File: src/rtl/mcu_pkg.sv
// Shared constants for the multi-cycle controller: opcodes, funct codes, ALU codes,
// mux selects and the 4-bit state encoding.
package mcu_pkg;

    localparam int unsigned OP_W    = 6;
    localparam int unsigned ALUC_W  = 3;
    localparam int unsigned STATE_W = 4;

    localparam logic [OP_W-1:0] OP_RTYPE = 6'd0;
    localparam logic [OP_W-1:0] OP_J     = 6'd2;
    localparam logic [OP_W-1:0] OP_BEQ   = 6'd4;
    localparam logic [OP_W-1:0] OP_LW    = 6'd35;
    localparam logic [OP_W-1:0] OP_SW    = 6'd43;

    localparam logic [OP_W-1:0] FN_ADD = 6'd32;
    localparam logic [OP_W-1:0] FN_SUB = 6'd34;
    localparam logic [OP_W-1:0] FN_AND = 6'd36;
    localparam logic [OP_W-1:0] FN_OR  = 6'd37;
    localparam logic [OP_W-1:0] FN_NOR = 6'd39;
    localparam logic [OP_W-1:0] FN_SLT = 6'd42;

    localparam logic [ALUC_W-1:0] ALUC_ADD = 3'b010;
    localparam logic [ALUC_W-1:0] ALUC_SUB = 3'b110;
    localparam logic [ALUC_W-1:0] ALUC_AND = 3'b000;
    localparam logic [ALUC_W-1:0] ALUC_OR  = 3'b001;
    localparam logic [ALUC_W-1:0] ALUC_NOR = 3'b100;
    localparam logic [ALUC_W-1:0] ALUC_SLT = 3'b111;

    localparam logic [1:0] ALUB_RT   = 2'b00;
    localparam logic [1:0] ALUB_FOUR = 2'b01;
    localparam logic [1:0] ALUB_IMM  = 2'b10;
    localparam logic [1:0] ALUB_IMM4 = 2'b11;

    localparam logic [1:0] PCS_ALU  = 2'b00;
    localparam logic [1:0] PCS_OUT  = 2'b01;
    localparam logic [1:0] PCS_JUMP = 2'b10;

    typedef enum logic [STATE_W-1:0] {
        S_IDLE   = 4'd0,
        S_FETCH  = 4'd1,
        S_DECODE = 4'd2,
        S_EXEC_R = 4'd3,
        S_WB_R   = 4'd4,
        S_ADDR   = 4'd5,
        S_MEM_RD = 4'd6,
        S_WB_MEM = 4'd7,
        S_MEM_WR = 4'd8,
        S_BRANCH = 4'd9,
        S_JUMP   = 4'd10,
        S_HALT   = 4'd15
    } state_t;

endpackage

File: src/rtl/alu_decoder.sv
// R-type funct decoder: maps func to an ALU operation and flags unsupported codes.
module alu_decoder
    import mcu_pkg::*;
(
    input  logic [5:0] func,
    output logic [2:0] aluc_c,
    output logic       legal_c
);

    always_comb begin
        aluc_c  = ALUC_ADD;
        legal_c = 1'b1;
        case (func)
            FN_ADD:  aluc_c = ALUC_ADD;
            FN_SUB:  aluc_c = ALUC_SUB;
            FN_AND:  aluc_c = ALUC_AND;
            FN_OR:   aluc_c = ALUC_OR;
            FN_NOR:  aluc_c = ALUC_NOR;
            FN_SLT:  aluc_c = ALUC_SLT;
            default: legal_c = 1'b0;
        endcase
    end

endmodule

File: src/rtl/multicycle_control.sv
// Multi-cycle MIPS-subset sequencer with a ready handshake to shared memory.
// Define MCU_JUMP_EN to decode op 2 (j) into the JUMP state; otherwise op 2 halts.
module multicycle_control
    import mcu_pkg::*;
(
    input  logic       clk,
    input  logic       rst,
    input  logic [5:0] op,
    input  logic [5:0] func,
    input  logic       zero,
    input  logic       mem_ready,
    output logic       MemRead,
    output logic       writeMem,
    output logic       IorD,
    output logic       IRWrite,
    output logic       PCWrite,
    output logic [1:0] PCSrc,
    output logic       ALUSrcA,
    output logic [1:0] ALUSrcB,
    output logic [2:0] ALUC,
    output logic       WriteReg,
    output logic       MemToReg,
    output logic       Regrt,
    output logic       Halted,
    output logic [3:0] state
);

    state_t     cur, nxt;
    logic [2:0] dec_aluc;
    logic       dec_legal;

    alu_decoder u_alu_decoder (
        .func    (func),
        .aluc_c  (dec_aluc),
        .legal_c (dec_legal)
    );

    // State register; async reset drops every decoded output at once.
    always_ff @(posedge clk or negedge rst) begin
        if (!rst) cur <= S_IDLE;
        else      cur <= nxt;
    end

    // Next-state logic
    always_comb begin
        nxt = cur;
        case (cur)
            S_IDLE:   nxt = S_FETCH;
            S_FETCH:  if (mem_ready) nxt = S_DECODE;
            S_DECODE: begin
                case (op)
                    OP_RTYPE:     nxt = dec_legal ? S_EXEC_R : S_HALT;
                    OP_LW, OP_SW: nxt = S_ADDR;
                    OP_BEQ:       nxt = S_BRANCH;
                    OP_J: begin
`ifdef MCU_JUMP_EN
                        nxt = S_JUMP;
`else
                        nxt = S_HALT;
`endif
                    end
                    default:      nxt = S_HALT;
                endcase
            end
            S_EXEC_R: nxt = S_WB_R;
            S_WB_R:   nxt = S_FETCH;
            S_ADDR: begin
                if (op == OP_LW)      nxt = S_MEM_RD;
                else if (op == OP_SW) nxt = S_MEM_WR;
                else                  nxt = S_HALT;
            end
            S_MEM_RD: if (mem_ready) nxt = S_WB_MEM;
            S_WB_MEM: nxt = S_FETCH;
            S_MEM_WR: if (mem_ready) nxt = S_FETCH;
            S_BRANCH: nxt = S_FETCH;
            S_JUMP:   nxt = S_FETCH;
            S_HALT:   nxt = S_HALT;
            default:  nxt = S_HALT;
        endcase
    end

    // Moore output decode; FETCH and BRANCH PCWrite/IRWrite follow mem_ready/zero.
    always_comb begin
        MemRead  = 1'b0;
        writeMem = 1'b0;
        IorD     = 1'b0;
        IRWrite  = 1'b0;
        PCWrite  = 1'b0;
        PCSrc    = PCS_ALU;
        ALUSrcA  = 1'b0;
        ALUSrcB  = ALUB_RT;
        ALUC     = ALUC_AND;
        WriteReg = 1'b0;
        MemToReg = 1'b0;
        Regrt    = 1'b0;
        Halted   = 1'b0;
        state    = 4'(cur);
        case (cur)
            S_FETCH: begin
                MemRead = 1'b1;
                ALUSrcB = ALUB_FOUR;
                ALUC    = ALUC_ADD;
                IRWrite = mem_ready;
                PCWrite = mem_ready;
            end
            S_DECODE: begin
                ALUSrcB = ALUB_IMM4;
                ALUC    = ALUC_ADD;
            end
            S_EXEC_R: begin
                ALUSrcA = 1'b1;
                ALUC    = dec_aluc;
            end
            S_WB_R:   WriteReg = 1'b1;
            S_ADDR: begin
                ALUSrcA = 1'b1;
                ALUSrcB = ALUB_IMM;
                ALUC    = ALUC_ADD;
            end
            S_MEM_RD: begin
                MemRead = 1'b1;
                IorD    = 1'b1;
            end
            S_WB_MEM: begin
                WriteReg = 1'b1;
                MemToReg = 1'b1;
                Regrt    = 1'b1;
            end
            S_MEM_WR: begin
                writeMem = 1'b1;
                IorD     = 1'b1;
            end
            S_BRANCH: begin
                ALUSrcA = 1'b1;
                ALUC    = ALUC_SUB;
                PCSrc   = PCS_OUT;
                PCWrite = zero;
            end
            S_JUMP: begin
                PCSrc   = PCS_JUMP;
                PCWrite = 1'b1;
            end
            S_HALT:   Halted = 1'b1;
            default: ;
        endcase
    end

endmodule

File: config.mk
export PLATFORM = asap7
export DESIGN_NAME = multicycle_control
export DESIGN_NICKNAME = d
export VERILOG_FILES = /design/src/rtl/mcu_pkg.sv /design/src/rtl/alu_decoder.sv /design/src/rtl/multicycle_control.sv
export SDC_FILE = /design/constraint.sdc
export NUM_CORES = 1
export LEC_CHECK = 0
export ABC_AREA = 1
export BUFFER_PORTS_ARGS = -buffer_cell BUFx4_ASAP7_75t_R
export CAP_MARGIN = 20
export CORE_ASPECT_RATIO = 1.4
export CORE_MARGIN = 1
export CORE_UTILIZATION = 40
export CORNER = TC
export CTS_CLUSTER_SIZE = 30
export DETAILED_ROUTE_END_ITERATION = 7
export PLACE_DENSITY = 0.74
export SYNTH_ARGS = -nofsm -noshare
export SYNTH_HDL_FRONTEND = slang
export SYNTH_SLANG_ARGS = --single-unit
export TNS_END_PERCENT = 10
File: constraint.sdc
# times in ps, capacitances in fF
create_clock -name clk -period 290 [get_ports clk]
set_clock_uncertainty 20 [all_clocks]
set_input_delay 29 -clock clk [delete_from_list [all_inputs] [get_ports clk]]
set_output_delay 29 -clock clk [all_outputs]
set_load 2 [all_outputs]
==> impl_metrics.yaml, run 1 <==
clock_network:
  cts_buffers: 3
  cts_max_path_buffers: 2
  cts.clk_slew.worst_paths_ps: 9
  clock_latency_of_the_later_clocked_register_in_the_worst_skew_pair_ps: 33
  cts_root_buf: "BUFx2"
  clkSinkCount: 4
  cts_max_level: 1
  cts_tree: "built"
synth:
  post_synth_instance_area_um2: 12.54
  postSynthRegisterBits: 4
  post-synth-top-area-fraction_pct: 12.09
  compound_gate_fraction_of_synth_area_pct: 22.21
  synth_commonest_cells: "15 x INVx1, 15 x NAND2x1, 15 x NOR2x1"
  post_synth.cell_area_avg_um2: 0.1072
  yosysSeqAreaShare_pct: 12.09
  yosys_warnings: 1
  synth.distinct_cells: 27
  synthSimpleGateAreaFrac_pct: 49.65
  yosys_most_used_dff: "DFFASRHQNx1"
  synth_top_cells_by_area: "DFFASRHQNx1 12%, NAND2x1 10%, NOR2x1 10%"
  synthesis.instances: 117
  dominant_combinational_cell_family_by_area_after_synthesis: "simple AND/OR/NAND/NOR gates"
  synthDominantAreaCellType: "DFFASRHQNx1"
  postSynth.asyncResetShare_pct: 100.0
  post_synth_xor_area_fraction_pct: 0
  synth-adder-area-share_pct: 0
hold_path:
  holdCritPathClass: "in2async"
finish:
  area.growth.synth_to_final_pct: 54.30
  fillers: 181
  area_of_the_multi_input_gates_um2: 9.360
  layout.core_utilization_pct: 63.55
  share_of_post_route_cells_with_drive_strength_above_1_pct: 51.16
  stdcell_count: 220
  flip_flop_count_of_the_largest_register_after_layout: 4
  layout.nets: 190
  num_antenna_cells: 0
  seq_area_um2: 1.516
drt:
  detail_route.wirelength_um: 265
  drt-m2-wl_um: 77
  first_iter_violations: 10
  wl_m4_um: 27
  detail_route.first_pass.iterations: 3
  drt-wirelength-per-cell_um: 1.205
  detailroute.via_count: 1117
  route.detailed.drc: 0
  postRouteAntennaNets: 0
  viasPerCell: 5.077
  m3WireLength_um: 150
critical_path:
  maximum_cell_stage_delay_along_the_critical_path_ps: 72
  worstPathRequired_ps: 241
  reg2reg_from: "state[1]$_DFFE_PN0P_"
  cp-end-kind: "primary output"
  worstSetupStartpointType: "flip-flop"
  data_arrival_time_of_the_critical_path_ps: 248
  startpoint: "state[1]$_DFFE_PN0P_"
  cp_cell_sequence: "INVx5 > NOR2x2 > AND3x4 > AND2x2 > OR3x1 > BUFx4f"
  slowest_stage: "DFFASRHQNx1"
  timing_worst_setup_path_type: "reg2out"
  ff2ff_path_depth: 7
  crit_fanout: 4
timing:
  final.min_clock_period_ps: 296.5
  fin_setup_tns_ps: -14.99
  timing.final.crit_share_pct: 102.2
  tightestPinTransition_ps: 50.29
  rsz0062_at_grt: "true"
  worst_slack_ps: -6.502
  timing.fmax_mhz: 3373
  timing_hold_violations_final: 0
  final_max_slew_viol_count: 0
  finalSetupViolCount: 3
  max_slew_headroom_pct: 84.29
placed_design:
  gpl.final_weighted_congestion: 0.5046
  dp_worst_setup_slack_ps: 13.47
  post-place-cells: 203
  buffer_ports.inserted: 36
  detailed_place_hpwl_um: 234.3
floorplan:
  die_h_um: 8.623
  floorplan.die.width_um: 6.731
  starting_density_of_the_core_pct: 41.19
  rows: 24
  core_area_um2: 30.44
  floorplan.io_pins: 37
  dieArea_um2: 58.04
power_and_ir_drop:
  p_per_area_nw_per_um2: 2310
  p_leak_nw: 23.81
  power.ir.vdd_worst_mv: 0.9301
grt:
  grt_first_pass_wirelength_um: 438
  grt.overflow.total: 0
  pin_count_of_the_biggest_net_entering_global_routing: 11
  grt.total_usage_pct: 5.687
  grt_pass1_vias: 1063
run_status:
  status: "complete, but fails checks"
  failed_checks: "setup timing"
run:
  drv.max_cap_violation_count: 0
-- power breakdown --
part	total [W]	switching, W	internal (W)
logic	0.0000145	0.00000714	0.00000738
clock network	0.0000161	0.00000568	0.0000104
registers	0.0000141	0	0.0000141
-- cells by family (layout without fill, tap and decap cells) --
group	after synthesis	count (layout)
other cells	1	4
compound gates	25	25
simple gates	62	62
flops	4	4
buf+inv	25	77
-- final timing paths --
kind	endpoint	slack [ps]
max in group asynchronous	state[1]$_DFFE_PN0P_	230
worst max register to register	state[3]$_DFFE_PN0P_	26
min in group clk	state[3]$_DFFE_PN0P_	15
worst max-delay path	PCWrite	-7
worst min register to register	state[0]$_DFFE_PN0P_	54
worst min-delay path	state[2]$_DFFE_PN0P_	5
-- through the flow --
step	cell area [µm²]	total power [W]	hold slack, ps
finish	19.35	0.00004469	4.873
global route	19.35	0.00004641	4.491
CTS	18.23	0.00004493	4.792
detailed placement	17.39	0.00002840	7.813
global placement	17.39	0.00002818	7.671
floorplan	12.67	0.00002056	-12.16
-- worst max-delay path: cells and delay by family (launching register included) --
| family | cells | cell delay, ps |
|---|---|---|
| buffers and inverters | 2 | 37 |
| DFF | 1 | 72 |
| and+or+nand+nor | 4 | 104 |
-- layout make-up --
| cell class | count | area share [%] |
|---|---|---|
| Timing Repair Buffer | 54 | 28.26 |
| Sequential cell | 4 | 7.837 |
| Multi-Input combinational cell | 87 | 48.38 |
| Clock buffer | 3 | 1.130 |
| Tap cell | 48 | 7.234 |
| Tie cell | 4 | 0.9043 |
| Inverter | 20 | 6.255 |
-- metal layers --
metal	vias up	track usage, %	part of all wire (%)
M1	476	-	-
M6	0	0	0
M5	0	2.276	3.8
M2	577	9.439	29
M7	-	0	0
M4	15	2.491	10
M3	49	12.93	57
-- repair_timing --
action | in CTS | in global routing
pin swaps | 2 | 5
setup buffers | 4 | 8
hold endpoints to repair | 4 | 0
hold buffers | 2 | 0
resized for setup | 5 | 10
setup endpoints to repair | 4 | 6
-- layout by cell type, fill, tap and decap left out --
cell / netlist / layout
BUFx4: 0 / 33
NOR2x1: 15 / 15
BUFx3: 0 / 13
NAND2x1: 15 / 11
INVx1: 15 / 11
AOI21x1: 9 / 9
OAI21x1: 8 / 8
NAND2x2: 3 / 7
OR3x1: 6 / 6
INVx2: 1 / 5
AND2x2: 5 / 5
BUFx2: 2 / 5
AND3x1: 5 / 4
AO21x1: 4 / 4
BUFx6f: 1 / 4
DFFASRHQNx1: 4 / 4
TIEHIx1: 1 / 4
NOR2x2: 3 / 3
NAND3x1: 3 / 3
OA21x2: 3 / 3
OR2x2: 3 / 3
NOR3x1: 3 / 3
BUFx4f: 0 / 2
INVx8: 1 / 1
INVx3: 1 / 1
INVx6: 1 / 1
INVx5: 1 / 1
AND3x4: 0 / 1
AOI22x1: 1 / 1
OR4x1: 1 / 1
No activity file was read; power rests on OpenSTA's default activity.
==> inputs of run 2 (changes only) <==
--- a/config.mk
+++ b/config.mk
@@ -6,7 +6,7 @@
 export NUM_CORES = 1
 export LEC_CHECK = 0
 export ABC_AREA = 1
-export BUFFER_PORTS_ARGS = -buffer_cell BUFx4_ASAP7_75t_R
+export BUFFER_PORTS_ARGS = -buffer_cell BUFx2_ASAP7_75t_R
 export CAP_MARGIN = 20
 export CORE_ASPECT_RATIO = 1.4
 export CORE_MARGIN = 1
==> run 2 against run 1 <==
The flow still finishes with violations (setup timing). Sequential cell count is the same. Count of clock-buffer cells in the layout did not move. Final area is 0.68% lower. Worst setup slack better by 5.7 ps. First-iteration DRC count unchanged. Total power fell by 2.4%. Global-route usage grew 0.62 points. Register-to-register slack lost 18 ps. Critical path depth grew 2. Maximum frequency up 1.9%. Critical path type unchanged. Largest cell class unchanged. Largest power group unchanged.
==> impl_metrics.yaml, run 2 (same netlist as run 1, synthesis figures left out) <==
drt:
  m3WireLength_um: 161
  detail_route.first_pass.iterations: 3
  postRouteAntennaNets: 0
  wl_m4_um: 23
  detailroute.via_count: 1134
  drt-wirelength-per-cell_um: 1.268
  route.detailed.drc: 0
  drt-m2-wl_um: 85
  first_iter_violations: 10
  detail_route.wirelength_um: 289
  viasPerCell: 4.974
floorplan:
  dieArea_um2: 58.04
  rows: 24
  starting_density_of_the_core_pct: 41.19
  floorplan.die.width_um: 6.731
  core_area_um2: 30.44
  floorplan.io_pins: 37
  die_h_um: 8.623
timing:
  rsz0062_at_grt: "true"
  final_max_slew_viol_count: 0
  timing.fmax_mhz: 3438
  timing.final.crit_share_pct: 100.3
  finalSetupViolCount: 1
  final.hold.worst_slack_ps: 9.930
  tightestPinTransition_ps: 50.36
  timing_hold_violations_final: 0
  max_slew_headroom_pct: 84.26
  final.min_clock_period_ps: 290.8
  worst_slack_ps: -0.8342
clock_network:
  cts_buffers: 3
  cts_max_level: 1
  cts_tree: "built"
  cts.clk_slew.worst_paths_ps: 9
  cts_max_path_buffers: 2
  clock_latency_of_the_later_clocked_register_in_the_worst_skew_pair_ps: 34
  clkSinkCount: 4
  cts_root_buf: "BUFx2"
finish:
  mostFrequentLayoutCells: "35 x BUFx2, 24 x BUFx3, 14 x NOR2x1, 13 x INVx1, 12 x NAND2x1"
  stdcell_count: 228
  mostFrequentLayoutCell: "BUFx2"
  area.growth.synth_to_final_pct: 53.25
  layout.nets: 198
  flip_flop_count_of_the_largest_register_after_layout: 4
  share_of_post_route_cells_with_drive_strength_above_1_pct: 52.22
  num_antenna_cells: 0
grt:
  grt_first_pass_wirelength_um: 473
  grt.total_usage_pct: 6.306
  grt.overflow.total: 0
  pin_count_of_the_biggest_net_entering_global_routing: 6
  grt_pass1_vias: 1210
power_and_ir_drop:
  p_leak_nw: 23.33
  power.ir.vdd_worst_mv: 1.111
  fin_total_pwr_w: 0.00004360
  p_per_area_nw_per_um2: 2269
critical_path:
  worstPathRequired_ps: 241
  data_arrival_time_of_the_critical_path_ps: 242
  cp-end-kind: "primary output"
  crit_fanout: 5
  timing_worst_setup_path_type: "reg2out"
  worstSetupStartpointType: "flip-flop"
run_status:
  failed_checks: "setup timing"
  status: "complete, but fails checks"
placed_design:
  post-place-cells: 204
  gpl.final_weighted_congestion: 0.4993
  buffer_ports.inserted: 36
  dp_worst_setup_slack_ps: -4.074
  detailed_place_hpwl_um: 240.9
hold_path:
  holdCritPathClass: "in2reg"
run:
  drv.max_cap_violation_count: 0
-- run 2: worst paths after layout --
check,startpoint,to,slack [ps],cells after the start
min in group asynchronous,rst,state[1]$_DFFE_PN0P_,14,4
worst min register to register,state[0]$_DFFE_PN0P_,state[0]$_DFFE_PN0P_,54,2
worst max-delay path,state[3]$_DFFE_PN0P_,ALUC[1],-0.8,8
max in group asynchronous,rst,state[3]$_DFFE_PN0P_,220,4
worst min-delay path,mem_ready,state[1]$_DFFE_PN0P_,10,4
worst max register to register,state[3]$_DFFE_PN0P_,state[3]$_DFFE_PN0P_,8,9
-- run 2: repair_timing --
action                                  CTS  global route
resized for setup                         7            15
setup buffers                            13             5
endpoints found under the setup margin    6            10
pin swaps                                 4            10
endpoints found under the hold margin     4             0
hold buffers                              3             0
-- run 2: layout make-up --
class	instances	area, µm²
Timing Repair Buffer	62	5.307
Multi-Input combinational cell	87	9.419
Tie cell	4	0.1750
Sequential cell	4	1.516
Clock buffer	3	0.2187
Inverter	20	1.181
Tap cell	48	1.400
Fill cell	169	11.23
-- run 2: where the power goes --
group	total [W]	leakage [nW]	switching [W]	internal (W)
Clock	0.0000167	0.205	0.00000630	0.0000104
Sequential	0.0000141	0.831	0	0.0000141
Combinational	0.0000128	22.3	0.00000724	0.00000557
Total	0.0000436	23.3	0.0000135	0.0000300
-- run 2: per-layer routing --
metal	global-route usage (%)	part of all wire (%)	vias up
M7	0	0	-
M6	0	0	0
M5	3.912	6.2	0
M4	1.811	8.0	18
M3	14.45	56	58
M2	9.850	29	566
M1	-	-	492
-- run 2: worst max-delay path, stage by stage (launching register included) --
cell         delay (ps)
DFFASRHQNx1          69
BUFx6f               28
INVx8                 9
NOR2x2               16
NAND2x2              22
NAND2x2              12
AOI21x1              16
OAI21x1              12
BUFx3                20
-- run 2: per-stage QoR --
step	TNS (ps)	util [%]	area, µm²
after CTS	-9.642	59.87	18.23
final	-0.8342	63.12	19.22
after global routing	-28.82	63.12	19.22
after floorplan	0	-	12.67
after global placement	-0.1516	53.59	16.32
after detailed placement	-4.074	53.59	16.32
==> inputs of run 3 (changes only) <==
--- a/config.mk
+++ b/config.mk
@@ -7,13 +7,14 @@
 export LEC_CHECK = 0
 export ABC_AREA = 1
 export BUFFER_PORTS_ARGS = -buffer_cell BUFx2_ASAP7_75t_R
-export CAP_MARGIN = 20
 export CORE_ASPECT_RATIO = 1.4
 export CORE_MARGIN = 1
 export CORE_UTILIZATION = 40
 export CORNER = TC
 export CTS_CLUSTER_SIZE = 30
 export DETAILED_ROUTE_END_ITERATION = 7
+export GPL_ROUTABILITY_DRIVEN = 0
+export MAX_ROUTING_LAYER = M5
 export PLACE_DENSITY = 0.74
 export SYNTH_ARGS = -nofsm -noshare
 export SYNTH_HDL_FRONTEND = slang
==> run 3 against run 2 <==
The run still ends with setup timing unresolved. Critical endpoint unchanged. Largest power group unchanged. Register-to-register slack gained 2 ps. Worst setup slack got worse by 5.2 ps. Global-route usage up 2.0 points. Largest cell class unchanged.
==> impl_metrics.yaml, run 3 (same netlist as run 1, synthesis figures left out) <==
grt:
  grt_first_pass_wirelength_um: 478
  grt.busiest_layer: "M3"
  groute.layer.m4.usage_pct: 1.283
  pin_count_of_the_biggest_net_entering_global_routing: 6
  grt_pass1_vias: 1203
  grt.total_usage_pct: 8.258
  grt.overflow.total: 0
  globalRoutem3Util_pct: 14.97
  groute.layer.m2.usage_pct: 10.33
drt:
  postRouteAntennaNets: 0
  detailroute.via_count: 1114
  route.detailed.drc: 0
  drt-wirelength-per-cell_um: 1.254
  detail_route.wirelength_um: 281
  detail_route.first_pass.iterations: 2
  viasPerCell: 4.973
  first_iter_violations: 19
finish:
  mostFrequentLayoutCells: "38 x BUFx2, 19 x BUFx3, 14 x NOR2x1, 13 x NAND2x1, 13 x INVx1"
  share_of_post_route_cells_with_drive_strength_above_1_pct: 50.57
  area.growth.synth_to_final_pct: 47.44
  mostFrequentLayoutCell: "BUFx2"
  num_antenna_cells: 0
  layout.nets: 194
  flip_flop_count_of_the_largest_register_after_layout: 4
clock_network:
  clkSinkCount: 4
  cts_max_path_buffers: 2
  cts_tree: "built"
  clock_latency_of_the_later_clocked_register_in_the_worst_skew_pair_ps: 34
  cts_max_level: 1
  cts_buffers: 3
  cts.clk_slew.worst_paths_ps: 9
  cts_root_buf: "BUFx2"
timing:
  timing.final.crit_share_pct: 102.1
  timing_hold_violations_final: 0
  final.min_clock_period_ps: 296.0
  tightestPinTransition_ps: 50.85
  timing.fmax_mhz: 3378
  final.hold.worst_slack_ps: 8.705
  max_slew_headroom_pct: 84.11
  finalSetupViolCount: 4
  final_max_slew_viol_count: 0
  worst_slack_ps: -6.032
  rsz0062_at_grt: "true"
run:
  drv.max_cap_violation_count: 0
critical_path:
  worst-r2r-setup-slack_ps: 10
  cp-end-kind: "primary output"
  worstSetupStartpointType: "flip-flop"
  slowest_stage: "DFFASRHQNx1"
  reg2reg_from: "state[3]$_DFFE_PN0P_"
  data_arrival_time_of_the_critical_path_ps: 247
  cp_cell_sequence: "BUFx6f > INVx8 > NOR2x2 > NAND2x2 > NAND2x2 > AOI21x1 > OAI21x1 > BUFx3"
  timing.rr.end: "state[3]$_DFFE_PN0P_"
  ff2ff_path_depth: 8
  cp_common_cell: "NAND2x2"
  timing_worst_setup_path_type: "reg2out"
  worstPathRequired_ps: 241
  maximum_cell_stage_delay_along_the_critical_path_ps: 70
  crit_fanout: 5
floorplan:
  starting_density_of_the_core_pct: 41.19
  rows: 24
  die_h_um: 8.623
  core_area_um2: 30.44
  dieArea_um2: 58.04
  floorplan.die.width_um: 6.731
  floorplan.io_pins: 37
placed_design:
  buffer_ports.inserted: 36
  detailed_place_hpwl_um: 241.8
power_and_ir_drop:
  p_per_area_nw_per_um2: 2348
  power.ir.vdd_worst_mv: 1.066
  fin_total_pwr_w: 0.00004342
  p_leak_nw: 21.56
run_status:
  status: "complete, but fails checks"
  failed_checks: "setup timing"
hold_path:
  holdCritStartpoint: "mem_ready"
  hold_path_end: "state[1]$_DFFE_PN0P_"
  holdPathStages: 4
  holdCritPathClass: "in2reg"
-- run 3: cell types whose count changed in the layout (fill, tap and decap cells not counted) --
cell / before / now
AND3x2: 0 / 1
AND2x4: 1 / 0
AND3x4: 1 / 0
AND2x2: 4 / 5
BUFx6f: 6 / 4
NAND2x2: 6 / 5
BUFx2: 35 / 38
NAND2x1: 12 / 13
BUFx3: 24 / 19
-- run 3: metrics by stage --
| stage | worst slack (ps) | cells | area (µm²) | TNS, ps | util, % |
|---|---|---|---|---|---|
| after floorplan | 16.66 | 120 | 12.67 | 0 | - |
| after CTS | -2.632 | 223 | 18.09 | -8.373 | 59.43 |
| after detailed placement | -3.826 | 204 | 16.32 | -3.826 | 53.59 |
| after global routing | -15.09 | 224 | 18.49 | -47.02 | 60.73 |
| final | -6.032 | 224 | 18.49 | -14.04 | 60.73 |
| after global placement | -0.2121 | 204 | 16.32 | -0.2121 | 53.59 |
-- run 3: timing repair --
action | CTS | global route
setup buffers | 13 | 1
resized for setup | 4 | 11
endpoints found under the hold margin | 4 | 0
setup endpoints to repair | 6 | 9
gates cloned | 0 | 0
hold buffers | 3 | 0
pin swaps | 3 | 3
-- run 3: worst max-delay path, delay by kind of cell (launching register included) --
| kind | cells | cell delay [ps] |
|---|---|---|
| and+or+nand+nor | 3 | 53 |
| DFF | 1 | 70 |
| AOI/OAI and AO/OA | 2 | 29 |
| buffers and inverters | 3 | 58 |
-- run 3: routing by layer --
metal  up-vias  part of all wire (%)  wire length [µm]
M2         564                    31                86
M7           -                     0                 0
M4          21                   6.4                18
M6           0                     0                 0
M3          45                    57               161
M5           0                   5.3                15
M1         484                     -                 -
-- run 3: how the worst max path moves through the flow --
stage | startpoint | end | slack, ps | depth (start not counted)
finish | state[3]$_DFFE_PN0P_ | ALUC[1] | -6 | 8
global route | state[3]$_DFFE_PN0P_ | ALUC[1] | -15 | 8
CTS | state[3]$_DFFE_PN0P_ | ALUC[1] | -3 | 8
detailed placement | state[3]$_DFFE_PN0P_ | ALUC[1] | -4 | 7
global placement | state[3]$_DFFE_PN0P_ | ALUC[1] | -0.2 | 7
floorplan | state[1]$_DFFE_PN0P_ | PCWrite | 17 | 6
-- run 3: area by class of cell --
| cell class | count | area (µm²) |
|---|---|---|
| inverters | 20 | 1.181 |
| fillers | 175 | 11.96 |
| well taps | 48 | 1.400 |
| flip-flops and latches | 4 | 1.516 |
| repair buffers | 58 | 4.797 |
| multi-input cells | 87 | 9.200 |
| tie cells | 4 | 0.1750 |
| clock buffers | 3 | 0.2187 |
-- run 3: power breakdown --
part / switching [W] / leakage (nW) / internal, W
logic: 0.00000720 / 20.5 / 0.00000556
clock network: 0.00000617 / 0.205 / 0.0000104
registers: 0 / 0.831 / 0.0000141
